--- src/rtl/mamba_ctrl_pkg.sv ---
// Shared control definitions for the Mamba accelerator: PE mux mode codes,
// requester indices, arbiter state encoding and small index helpers.
package mamba_ctrl_pkg;

    localparam logic [2:0] MODE_IDLE     = 3'd0;
    localparam logic [2:0] MODE_LINEAR   = 3'd1;
    localparam logic [2:0] MODE_CONV     = 3'd2;
    localparam logic [2:0] MODE_SCAN     = 3'd3;
    localparam logic [2:0] MODE_SOFTPLUS = 3'd4;

    localparam logic [1:0] REQ_LIN  = 2'd0;
    localparam logic [1:0] REQ_CONV = 2'd1;
    localparam logic [1:0] REQ_SCAN = 2'd2;

    typedef enum logic [1:0] {
        ARB_IDLE  = 2'd0,
        ARB_FLUSH = 2'd1,
        ARB_START = 2'd2,
        ARB_BUSY  = 2'd3
    } arb_state_t;

    function automatic logic [2:0] idx_to_mode(input logic [1:0] idx);
        logic [2:0] mode;
        case (idx)
            REQ_LIN:  mode = MODE_LINEAR;
            REQ_CONV: mode = MODE_CONV;
            REQ_SCAN: mode = MODE_SCAN;
            default:  mode = MODE_IDLE;
        endcase
        return mode;
    endfunction

    // Successor index modulo 3; index 3 is never produced and folds to 0.
    function automatic logic [1:0] next_idx(input logic [1:0] idx);
        return (idx >= REQ_SCAN) ? REQ_LIN : idx + 2'd1;
    endfunction

endpackage

--- src/rtl/rr_priority_pick.sv ---
// Round-robin pick over three requesters: first set bit scanning ptr,
// ptr+1, ptr+2 (mod 3). Purely combinational.
module rr_priority_pick
    import mamba_ctrl_pkg::*;
(
    input  logic [2:0] req,
    input  logic [1:0] ptr,
    output logic       valid,
    output logic [1:0] idx
);

    logic [1:0] first;
    logic [1:0] second;
    logic [1:0] third;

    always_comb begin
        first  = (ptr > REQ_SCAN) ? REQ_LIN : ptr;
        second = next_idx(first);
        third  = next_idx(second);
        valid  = |req;
        idx    = REQ_LIN;
        if (req[first]) begin
            idx = first;
        end else if (req[second]) begin
            idx = second;
        end else if (req[third]) begin
            idx = third;
        end
    end

endmodule

--- src/rtl/pe_array_arbiter.sv ---
// Time-shares the 16-lane PE array between Linear, Conv1D and Scan engines:
// round-robin pick, accumulator flush at MODE_IDLE, start pulse, hold until done/watchdog.
module pe_array_arbiter
    import mamba_ctrl_pkg::*;
#(
    parameter int NUM_REQ      = 3,
    parameter int FLUSH_CYCLES = 1,
    parameter int TIMEOUT_W    = 16
) (
    input  logic                 clk,
    input  logic                 reset,
    input  logic [2:0]           req,
    input  logic [2:0]           done,
    input  logic [TIMEOUT_W-1:0] timeout_limit,
    input  logic                 err_clear,
    output logic [2:0]           mode_select,
    output logic [2:0]           grant,
    output logic [2:0]           start_pulse,
    output logic [1:0]           active_id,
    output logic                 busy,
    output logic                 timeout_err
);

    if (NUM_REQ != 3) begin : g_bad_num_req
        $error("pe_array_arbiter: NUM_REQ must be 3");
    end
    if (FLUSH_CYCLES < 1) begin : g_bad_flush
        $error("pe_array_arbiter: FLUSH_CYCLES must be at least 1");
    end

    localparam int FW = (FLUSH_CYCLES > 1) ? $clog2(FLUSH_CYCLES) : 1;
    localparam logic [FW-1:0] FLUSH_LAST = FW'(FLUSH_CYCLES - 1);

    // Handshake: req[i] is a level held until the engine sees its start_pulse
    // (or withdrawn); done[i] is a one-cycle pulse honoured only from the
    // granted engine while BUSY. There is no back-pressure on start_pulse.
    arb_state_t           state, state_n;
    logic [1:0]           ptr, ptr_n;
    logic [1:0]           active_q, active_n;
    logic [FW-1:0]        flush_cnt, flush_n;
    logic [TIMEOUT_W-1:0] wd_cnt, wd_n;
    logic                 err_q, err_n;
    logic                 err_set;
    logic                 wd_last;
    logic                 pick_valid;
    logic [1:0]           pick_idx;

    rr_priority_pick u_pick (
        .req   (req),
        .ptr   (ptr),
        .valid (pick_valid),
        .idx   (pick_idx)
    );

    assign wd_last = (timeout_limit != '0) && (wd_cnt == timeout_limit - 1'b1);

    always_comb begin
        state_n  = state;
        ptr_n    = ptr;
        active_n = active_q;
        flush_n  = flush_cnt;
        wd_n     = wd_cnt;
        err_set  = 1'b0;
        case (state)
            ARB_IDLE: begin
                if (pick_valid) begin
                    active_n = pick_idx;
                    flush_n  = '0;
                    state_n  = ARB_FLUSH;
                end
            end
            ARB_FLUSH: begin
                if (!req[active_q]) begin
                    state_n = ARB_IDLE;
                end else if (flush_cnt == FLUSH_LAST) begin
                    state_n = ARB_START;
                end else begin
                    flush_n = flush_cnt + 1'b1;
                end
            end
            ARB_START: begin
                wd_n    = '0;
                state_n = ARB_BUSY;
            end
            ARB_BUSY: begin
                if (wd_cnt != '1) begin
                    wd_n = wd_cnt + 1'b1;
                end
                // A watchdog release rotates the pointer exactly like done.
                if (done[active_q]) begin
                    state_n = ARB_IDLE;
                    ptr_n   = next_idx(active_q);
                end else if (wd_last) begin
                    state_n = ARB_IDLE;
                    ptr_n   = next_idx(active_q);
                    err_set = 1'b1;
                end
            end
            default: state_n = ARB_IDLE;
        endcase
        if (err_set) begin
            err_n = 1'b1;
        end else if (err_clear) begin
            err_n = 1'b0;
        end else begin
            err_n = err_q;
        end
    end

    always_ff @(posedge clk) begin
        if (reset) begin
            state     <= ARB_IDLE;
            ptr       <= REQ_LIN;
            active_q  <= REQ_LIN;
            flush_cnt <= '0;
            wd_cnt    <= '0;
            err_q     <= 1'b0;
        end else begin
            state     <= state_n;
            ptr       <= ptr_n;
            active_q  <= active_n;
            flush_cnt <= flush_n;
            wd_cnt    <= wd_n;
            err_q     <= err_n;
        end
    end

    // Outputs decode registered state only; req/done never reach them directly.
    logic       granted;
    logic [2:0] onehot;

    assign granted     = (state == ARB_START) || (state == ARB_BUSY);
    assign onehot      = 3'b001 << active_q;
    assign mode_select = granted ? idx_to_mode(active_q) : MODE_IDLE;
    assign grant       = granted ? onehot : 3'b000;
    assign start_pulse = (state == ARB_START) ? onehot : 3'b000;
    assign active_id   = active_q;
    assign busy        = (state != ARB_IDLE);
    assign timeout_err = err_q;

endmodule

--- config.mk ---
export PLATFORM = asap7
export DESIGN_NAME = pe_array_arbiter
export DESIGN_NICKNAME = d
export VERILOG_FILES = /design/src/rtl/mamba_ctrl_pkg.sv /design/src/rtl/rr_priority_pick.sv /design/src/rtl/pe_array_arbiter.sv
export SDC_FILE = /design/constraint.sdc
export NUM_CORES = 1
export LEC_CHECK = 0
export BUFFER_PORTS_ARGS = -buffer_cell BUFx2_ASAP7_75t_R
export CELL_PAD_IN_SITES_DETAIL_PLACEMENT = 0
export CELL_PAD_IN_SITES_GLOBAL_PLACEMENT = 2
export CORE_ASPECT_RATIO = 1.5
export CORE_MARGIN = 2
export CORE_UTILIZATION = 39
export CORNER = BC
export CTS_CLUSTER_DIAMETER = 40
export DETAILED_ROUTE_END_ITERATION = 16
export GPL_ROUTABILITY_DRIVEN = 0
export GPL_TIMING_DRIVEN = 0
export PLACE_DENSITY = 0.86
export SETUP_SLACK_MARGIN = 30.0
export SLEW_MARGIN = 20
export SYNTH_ARGS = -nofsm -noshare
export SYNTH_HDL_FRONTEND = slang
export SYNTH_SLANG_ARGS = --single-unit
--- constraint.sdc ---
# times in ps, capacitances in fF
create_clock -name clk -period 460 [get_ports clk]
set_input_delay 92 -clock clk [delete_from_list [all_inputs] [get_ports clk]]
set_output_delay 92 -clock clk [all_outputs]
set_load 1 [all_outputs]
==> results.md, run 1 <==
* Status: complete, no violations
* Fin area at 36.3 µm²
* Vias in the first global route at approximately 2300
* Initial cell density of the core at 41.0%
* Slew Viols, Final at 0
* Core area at approximately 76 µm²
* Initial DRC count at 35
* Die area at ~170 µm²
* Slowest CP cell: OR4x1
* Least-Margin Pin Slew at about 63 ps
* Part of the cycle the worst path needs at 64.4%
* Worst-path cell chain: BUFx2, OR5x1, BUFx2, OR4x1, OR2x2, XNOR2x2, AND4x1, AND4x1, OA21x2
* CP required at approximately 490 ps
* Detailed-placement wirelength estimate at around 560 µm
* Worst-path maximum fanout at 10
* Total GRT Usage at roughly 5%
* Dpl cell area at about 36 µm²
* H-tree depth at 1
* Via density at between 6 and 7
* Worst Reg-to-Reg Cells at 7
* Seq/Total Area, Yosys at a little over a fifth
* Most common cell after layout, fill and taps aside: BUFx2
* Synth-to-Final Area Change at 17.3%
* Crit-path max cell delay at around 45 ps
* Worst Setup SP: timeout_limit[1]
* Routed Antenna Nets at 0
* Post-Route Setup TNS at 0 ps
* Most frequent cells in the layout: BUFx2 (45), INVx1 (28), DFFHQNx1 (23)
* Max VDD drop at around 2 mV
* Post-CTS Setup Bufs at 0
* 1st-pass router iterations at 3
* Worst R2R Setup Slack at ~160 ps
* Clk slew on worst S/H paths at 33 ps
* Crit path depth at 9
* PwrDens at 5470 nW/µm²
* Yosys cell types at 36
* Setup Skew at between 4 and 5 ps
* RR Startpoint: wd_cnt[1]
* Flip-flop and latch count after synthesis at 23
* Unrepaired setup endpoints after global routing: false
* Post-CTS Resized at 0
* Setup violations, final at 0
* Utilization after layout at 48.0%
* Static Leak at ~23 nW
* Data arrival, critical path at about 330 ps
* Ports at 38
* Mapped Nets at between 200 and 300
* Die X at between 10 and 15 µm
* Largest net degree at the start of global routing at 14
* Post-Synthesis Cells at 267
* Share of layout cells above drive strength 1 at around 43%
* Worst setup SP type: primary input
* Ys async rst share at 0%
* Delay-heaviest family, CP: simple AND/OR/NAND/NOR gates
* Routed WL at 695 µm
* FMAX at between 3000 and 4000 MHz
* Num CTS Buffers at 3
* CP Buf/Inv Count at 2
* Ant diodes at 0
* Row cnt at 39
* # fillers at between 400 and 500
* Die H at 14.9 µm
* Endpoints failing hold at 0
* DRC viols at 0
* # Max-Cap Violations at 0
* Post-layout min period at 296 ps
* Register area at approximately 6.7 µm²
* Leading register cell type out of synthesis: DFFHQNx1
* Root Buffer: BUFx2
* TritonCTS clock tree: done
* Crit path capture: timeout_err
* First-pass GRT wire length at between 1 and 1.5 mm
* Critical setup path kind: primary input to flop
* Wire per inst at 1.81 µm
* Total gr overflow at 0
* Mapped Area at between 30 and 40 µm²
* Nets at about 330
* Crit path capture type: flop
* Clock Tree Buf Depth at 2
* Via Count at between 2000 and 2500
* Worst-Skew Late Latency at 38 ps
* Clock Sink Count at 23
* PortBufs at 36
* Crit Reg-Reg Endpoint: wd_cnt[5]
* Ys Warns at 1
* Multi-input gate area at approximately 22 µm²
* Rel. slew slack at between 80% and 90%
* Syn avg cell area at ~0.12 µm²
* Hold Buf Count CTS at 0
* Hold WC Path Type: flop to flop
[worst register-to-register path, delay by kind of cell (launching register included)]
kind	cells	stage delay, ps
buf+inv	1	5
simple gates	4	161
flops	1	58
compound gates	2	67
[cell usage after synthesis, types with 2 or more instances]
master	count	area [µm²]
OA33x2	3	0.437
AND2x2	18	1.57
OA211x2	6	0.700
AND4x1	4	0.408
BUFx4f	3	0.350
OR4x1	8	0.816
NAND2x1	14	1.22
OR3x1	15	1.31
AO21x1	16	1.40
BUFx2	6	0.437
OAI21x1	4	0.467
AOI21x1	8	0.933
XNOR2x2	12	1.92
OR4x2	4	0.467
NOR3x1	5	0.802
AOI211x1	2	0.350
AO22x1	2	0.262
INVx2	2	0.117
NOR2x1	17	1.49
AND3x1	14	1.22
OR5x1	6	0.700
AO221x1	3	0.437
OA21x2	18	1.84
INVx1	28	1.22
BUFx4	2	0.204
XOR2x2	8	1.28
AO32x1	2	0.233
OR2x2	6	0.525
BUFx6f	2	0.292
DFFHQNx1	23	6.71
[stage by stage]
stage,power (mW),hold slack (ps),setup slack [ps],instances
global route,0.205,56.1,158,385
CTS,0.200,53.5,163,385
detailed placement,0.153,51.9,118,381
global placement,0.153,52.0,117,381
finish,0.199,53.7,164,385
floorplan,0.136,50.6,151,267
[cell type report]
type,instances,share of cell area [%]
multi-input combinational,200,59.5
tie,1,0.120
inverter,30,3.69
clock buffer,4,1.24
tap,78,6.26
buffer,13,3.53
timing repair buffer,36,7.22
sequential,23,18.5
[worst min path at each step]
stage                  end         from  depth (start not counted)
6_report       timeout_err  timeout_err                          2
4_1_cts        timeout_err  timeout_err                          2
5_1_grt        timeout_err  timeout_err                          2
3_3_place_gp   timeout_err  timeout_err                          2
3_5_place_dp   timeout_err  timeout_err                          2
2_1_floorplan  timeout_err  timeout_err                          2
[logic make-up after synthesis]
group,Yosys count,share of synthesized area (%)
DFF,23,21.6
AOI/OAI and AO/OA,66,24.0
and+or+nand+nor,114,35.4
xor gates and xnor gates,20,10.4
other,1,0.141
buffers and inverters,43,8.47
[power by group]
group          leakage, nW  switching, mW  internal, mW
Sequential            3.78        0.00162        0.0779
Combinational         19.3         0.0355        0.0344
Clock                0.359         0.0255        0.0237
Total                 23.5         0.0626         0.136
[sequential cells by signal, summed over array words and instances, names as in the netlist]
name	cells
active_id	2
ptr	2
state	2
timeout_err	1
wd_cnt	16
[per-layer routing]
layer | vias to the layer above | track usage (%) | routed length [µm]
M1 | 1021 | - | -
M2 | 1296 | 10.7 | 282
M3 | 105 | 10.7 | 350
M4 | 15 | 1.24 | 44
M5 | 0 | 1.17 | 18
M6 | 0 | 0 | 0
M7 | - | 0 | 0
(Power assumes the default switching activity.)
==> run 2: changes to the inputs <==
--- a/config.mk
+++ b/config.mk
@@ -10,13 +10,13 @@
 export CELL_PAD_IN_SITES_GLOBAL_PLACEMENT = 2
 export CORE_ASPECT_RATIO = 1.5
 export CORE_MARGIN = 2
-export CORE_UTILIZATION = 39
+export CORE_UTILIZATION = 36
 export CORNER = BC
 export CTS_CLUSTER_DIAMETER = 40
 export DETAILED_ROUTE_END_ITERATION = 16
 export GPL_ROUTABILITY_DRIVEN = 0
 export GPL_TIMING_DRIVEN = 0
-export PLACE_DENSITY = 0.86
+export PLACE_DENSITY = 0.81
 export SETUP_SLACK_MARGIN = 30.0
 export SLEW_MARGIN = 20
 export SYNTH_ARGS = -nofsm -noshare
==> constraint.sdc (replaced) <==
# times in ps, capacitances in fF
create_clock -name clk -period 310 [get_ports clk]
set_input_delay 62 -clock clk [delete_from_list [all_inputs] [get_ports clk]]
set_output_delay 62 -clock clk [all_outputs]
set_load 1 [all_outputs]
==> results.md, run 2 (synthesized netlist as in run 1, its figures left out) <==
* Status: complete, no violations
* Worst Setup SP: wd_cnt[0]
* 1st-pass router iterations at 2 (-1)
* TritonCTS clock tree: done
* CP Buf/Inv Count at 3 (+1)
* Crit path capture type: flop
* Register area at 6.74 µm² (+0.43%)
* Root Buffer: BUFx4
* DRC viols at 0 (unchanged)
* Initial cell density of the core at 37.3% (-3.7 points)
* Num CTS Buffers at 3 (unchanged)
* Multi-input gate area at 21.6 µm² (unchanged)
* Comb pwr share at 34.5% (-0.7 points)
* Worst setup SP type: flop
* Synth-to-Final Area Change at 19.4%
* Total GRT Usage at 4.91% (-0.067 points)
* Post-Route Setup TNS at 0 ps (unchanged)
* Detailed-placement wirelength estimate at 577 µm (+2.7%)
* Clock power frac at 27.3% (+2.5 points)
* Ant diodes at 0 (unchanged)
* Wire per inst at 1.83 µm (+1.2%)
* P_sw at 0.0951 mW (+52%)
* Int Pwr at 0.213 mW (+57%)
* Setup Skew at 2.65 ps (-1.47 ps)
* Slowest CP cell: OR5x2
* Worst-Skew Late Latency at 41 ps (+4 ps)
* Routed Antenna Nets at 0 (unchanged)
* Clock Tree Buf Depth at 2 (unchanged)
* Startpoint of the worst hold path: err_clear
* Final worst slack at 36.0 ps (-128 ps)
* PortBufs at 36 (unchanged)
* Share of layout cells above drive strength 1 at 44.9% (+1.5 points)
* Die area at 178 µm² (+5.7%)
* PwrDens at 8340 nW/µm² (+53%)
* Via density at 6.38 (+0.80%)
* Slew Viols, Final at 0 (unchanged)
* Endpoints failing hold at 0 (unchanged)
* Max reg flops at 16 (unchanged)
* Sequential share of power at 38.2% (-1.8 points)
* Clock Sink Count at 23 (unchanged)
* Dpl cell area at 36.0 µm² (+0.32%)
* Ports at 38 (unchanged)
* Part of the cycle the worst path needs at 88.4%
* Largest net degree at the start of global routing at 14 (unchanged)
* Dpl ws at 0.747 ps (-117 ps)
* Hold WC Path Type: primary input to flop
* Routed WL at 720 µm (+3.6%)
* RR Startpoint: wd_cnt[0]
* Initial DRC count at 69 (+97%)
* Setup violations, final at 0 (unchanged)
* Fin area at 37.0 µm² (+1.8%)
* Row cnt at 41 (+5.1%)
* Delay-heaviest family, CP: simple AND/OR/NAND/NOR gates
* Crit-path max cell delay at 46 ps (about the same)
* Unrepaired setup endpoints after global routing: false
* Die H at 15.4 µm (+3.0%)
* # Max-Cap Violations at 0 (unchanged)
* Post-layout min period at ~270 ps
* Worst-path maximum fanout at 10 (unchanged)
* Data arrival, critical path at 309 ps (-17 ps)
* Hold WS at 39.9 ps (-13.7 ps)
* Vias in the first global route at 2348 (+0.90%)
* Hold Buf Count CTS at 0 (unchanged)
* Most frequent cells in the layout: BUFx2 (42), INVx1 (28), DFFHQNx1 (21)
* Least-Margin Pin Slew at 61.6 ps (-1.67 ps)
* Rel. slew slack at 80.7% (+0.52 points)
* Most common cell after layout, fill and taps aside: BUFx2
* Largest Register: wd_cnt
* Total gr overflow at 0 (unchanged)
* Max VDD drop at 2.01 mV (+1.8%)
* Die X at 11.6 µm (+2.6%)
* # fillers at 501 (+12%)
* Clk slew on worst S/H paths at 21 ps (-12 ps)
* First-pass GRT wire length at 1.15 mm (+1.8%)
* Static Leak at 24.4 nW (+3.8%)
* Via Count at 2514 (+3.2%)
* Sw Ratio at 30.8% (-0.69 points)
* H-tree depth at 1 (unchanged)
* CP required at 345 ps (-145 ps)
* Nets at 338 (+1.5%)
* Worst-path cell chain: BUFx6f, OR4x2, OR5x2, OR4x2, OA21x2, BUFx6f, OA21x2, OA33x2, INVx2
* FMAX at between 3000 and 4000 MHz
* Core area at 83.1 µm² (+9.9%)
* Critical setup path kind: flop to flop
-- run 2: changes by cell type in the layout (fill, tap and decap cells not counted) --
cell,previous run,this run
DFFHQNx1,23,21
BUFx3,0,5
BUFx4,2,5
BUFx2,45,42
DFFHQNx2,0,2
-- run 2: final timing paths --
check	to	slack, ps	cells after the start
worst max-delay path	wd_cnt[6]	36	9
worst max register to register	wd_cnt[6]	36	9
worst min-delay path	timeout_err	40	3
worst min register to register	timeout_err	53	2
-- run 2: area by class of cell --
| class | count | share of cell area (%) |
|---|---|---|
| multi-input cells | 200 | 58.4 |
| flip-flops and latches | 23 | 18.2 |
| repair buffers | 41 | 8.27 |
| well taps | 82 | 6.46 |
| inverters | 30 | 3.62 |
| plain buffers | 13 | 3.47 |
| clock buffers | 4 | 1.46 |
| tie cells | 1 | 0.118 |
-- run 2: metrics by stage --
step | total power, mW | cells | utilization (%)
detailed placement | 0.227 | 385 | 43.3
finish | 0.309 | 394 | 44.5
CTS | 0.310 | 394 | 44.5
global route | 0.319 | 394 | 44.5
global placement | 0.227 | 385 | 43.3
floorplan | 0.201 | 267 | -
-- run 2: repair_timing --
action | in CTS | in global routing
setup buffers | 5 | 0
endpoints found under the setup margin | 4 | 2
pin swaps | 2 | 1
resized for setup | 1 | 1
-- run 2: layer usage --
layer,vias to the layer above,wire length (µm),track usage (%)
M2,1371,301,10.6
M5,0,25,1.41
M7,-,0,0
M6,0,0,0
M3,95,357,10.5
M4,17,36,1.14
M1,1031,-,-
-- run 2: power groups by stage --
stage | sequential (mW) | combinational [mW] | clock, mW
after floorplan | 0.122 | 0.0791 | 0
after global placement | 0.122 | 0.104 | 0
after detailed placement | 0.123 | 0.104 | 0
after CTS | 0.118 | 0.107 | 0.0853
after global routing | 0.118 | 0.112 | 0.0890
final | 0.118 | 0.107 | 0.0843
-- run 2: tightest hold or removal path: stages --
cell	delay (ps)
BUFx2	10
NOR2x1	6
OA21x2	16
==> run 3: changes to the inputs <==
--- a/config.mk
+++ b/config.mk
@@ -5,6 +5,7 @@
 export SDC_FILE = /design/constraint.sdc
 export NUM_CORES = 1
 export LEC_CHECK = 0
+export ABC_CLOCK_PERIOD_IN_PS = 310
 export BUFFER_PORTS_ARGS = -buffer_cell BUFx2_ASAP7_75t_R
 export CELL_PAD_IN_SITES_DETAIL_PLACEMENT = 0
 export CELL_PAD_IN_SITES_GLOBAL_PLACEMENT = 2
==> constraint.sdc (replaced) <==
# times in ps, capacitances in fF
create_clock -name clk -period 310 [get_ports clk]
set_input_delay 0 -clock clk [delete_from_list [all_inputs] [get_ports clk]]
set_output_delay 0 -clock clk [all_outputs]
set_load 1 [all_outputs]
==> results.md, run 3 (synthesized netlist as in run 1, its figures left out) <==
* Register area at 6.74 µm² (unchanged)
* Placed Cells incl. Taps at 385 (unchanged)
* Nets at 345 (+2.1%)
* Die H at 15.4 µm (unchanged)
* Rel. slew slack at 80.9% (+0.13 points)
* Worst-Skew Late Latency at 41 ps (about the same)
* Data arrival, critical path at 309 ps (about the same)
* Worst-path maximum fanout at 10 (unchanged)
* Status: complete, no violations
* Max VDD drop at 2.01 mV (+0.11%)
* Num CTS Buffers at 3 (unchanged)
* Critical setup path kind: flop to flop
* Static Leak at 24.7 nW (+1.3%)
* Total gr overflow at 0 (unchanged)
* Die X at 11.6 µm (unchanged)
* Fin area at 37.5 µm² (+1.4%)
* Wire per inst at 1.81 µm (-1.1%)
* Hold WC Path Type: primary input to flop
* Largest Register: wd_cnt
* Worst-path cell chain: BUFx6f, OR4x2, OR5x2, OR4x2, OA21x2, BUFx6f, OA21x2, OA33x2, INVx2
* 1st-pass router iterations at 3 (+1)
* Vias in the first global route at 2384 (+1.5%)
* Routed Antenna Nets at 0 (unchanged)
* Worst setup SP type: flop
* Utilization after layout at 45.1% (+0.61 points)
* Die area at 178 µm² (unchanged)
* Ant diodes at 0 (unchanged)
* Via density at 6.30 (-1.3%)
* PwrDens at 8290 nW/µm² (-0.62%)
* Via Count at 2526 (+0.48%)
* Worst Setup SP: wd_cnt[0]
* Synth-to-Final Area Change at 21.1%
* Startpoint of the worst hold path: err_clear
* Endpoints failing hold at 0 (unchanged)
* Ports at 38 (unchanged)
* Delay-heaviest family, CP: simple AND/OR/NAND/NOR gates
* Largest net degree at the start of global routing at 14 (unchanged)
* Most common cell after layout, fill and taps aside: BUFx2
* PortBufs at 36 (unchanged)
* Clk slew on worst S/H paths at 21 ps (about the same)
* Initial DRC count at 71 (+2.9%)
* Crit-path max cell delay at 46 ps (about the same)
* Unrepaired setup endpoints after global routing: false
* Clock Tree Buf Depth at 2 (unchanged)
* Most frequent cells in the layout: BUFx2 (49), INVx1 (28), DFFHQNx1 (21)
* Share of layout cells above drive strength 1 at 46.1% (+1.2 points)
* Part of the cycle the worst path needs at 88.3% (-0.13 points)
* Row cnt at 41 (unchanged)
* CP required at 346 ps (about the same)
* Setup Skew at 2.77 ps (+0.112 ps)
* Detailed-placement wirelength estimate at 577 µm (unchanged)
* FMAX at 3650 MHz (+0.15%)
* Clock Sink Count at 23 (unchanged)
* # fillers at 502 (+0.20%)
* Crit path capture type: flop
* RR Startpoint: wd_cnt[0]
* First-pass GRT wire length at 1.16 mm (+1.0%)
* CP Buf/Inv Count at 3 (unchanged)
* Overall Power at 0.311 mW (+0.75%)
* Routed WL at 725 µm (+0.69%)
* DRC viols at 0 (unchanged)
* Root Buffer: BUFx4
* Multi-input gate area at 21.6 µm² (unchanged)
* Setup violations, final at 0 (unchanged)
* TritonCTS clock tree: done
* Post-layout min period at 274 ps (-0.399 ps)
* Filler-free cell count of the finished design at 401 (+1.8%)
* Slowest CP cell: OR5x2
* Dpl cell area at 36.0 µm² (unchanged)
* Core area at 83.1 µm² (unchanged)
* Initial cell density of the core at 37.3% (unchanged)
* Total GRT Usage at 4.95% (+0.039 points)
* # Max-Cap Violations at 0 (unchanged)
* H-tree depth at 1 (unchanged)
* Least-Margin Pin Slew at 61.2 ps (-0.431 ps)
* Post-Route Setup TNS at 0 ps (unchanged)
* Slew Viols, Final at 0 (unchanged)
* Max reg flops at 16 (unchanged)
## run 3: changes by cell type in the layout (fill, tap and decap cells not counted), sizes merged
cell,previous run,this run
BUF,58,65
## run 3: final timing paths
check,endpoint,slack (ps),cells past startpoint
worst max-delay path,wd_cnt[6],36,9
worst min-delay path,timeout_err,1,5
worst max register to register,wd_cnt[6],36,9
worst min register to register,timeout_err,53,2
## run 3: routing by layer
layer	part of all wire [%]	track usage (%)	wire, µm	up-vias
M7	0	0	0	-
M6	0	0	0	0
M5	3.9	1.48	28	0
M4	5.1	1.18	37	19
M3	50	10.5	359	94
M2	41	10.7	299	1368
M1	-	-	-	1045
## run 3: tightest hold or removal path, cell delays in order
cell and delay (ps):
BUFx2 10, BUFx2 11, BUFx2 12, NOR2x1 6, OA21x2 16
## run 3: where the power goes
part / switching (mW) / total, mW / internal, mW
registers: 0.00237 / 0.118 / 0.115
logic: 0.0540 / 0.109 / 0.0545
clock network: 0.0395 / 0.0846 / 0.0451
total: 0.0959 / 0.311 / 0.215
## run 3: what timing repair did
| action | CTS | global route |
|---|---|---|
| endpoints found under the hold margin | 6 | 0 |
| hold buffers | 7 | 0 |
| gates resized for setup | 1 | 1 |
| pin swaps | 2 | 1 |
| endpoints found under the setup margin | 4 | 2 |
| setup buffers | 5 | 0 |
## run 3: final cells by class
type,count,share of cell area (%)
Tap cell,82,6.37
Buffer,13,3.42
Sequential cell,23,18.0
Clock buffer,4,1.44
Inverter,30,3.58
Timing Repair Buffer,48,9.52
Multi-Input combinational cell,200,57.6
Tie cell,1,0.117
## run 3: per-stage QoR
stage / setup WS (ps) / hold WS [ps]
CTS: 33.8 / 0.546
global placement: 14.7 / 22.9
finish: 36.4 / 1.15
global route: 31.5 / 2.34
floorplan: 30.7 / 10.3
detailed placement: 15.5 / 23.5
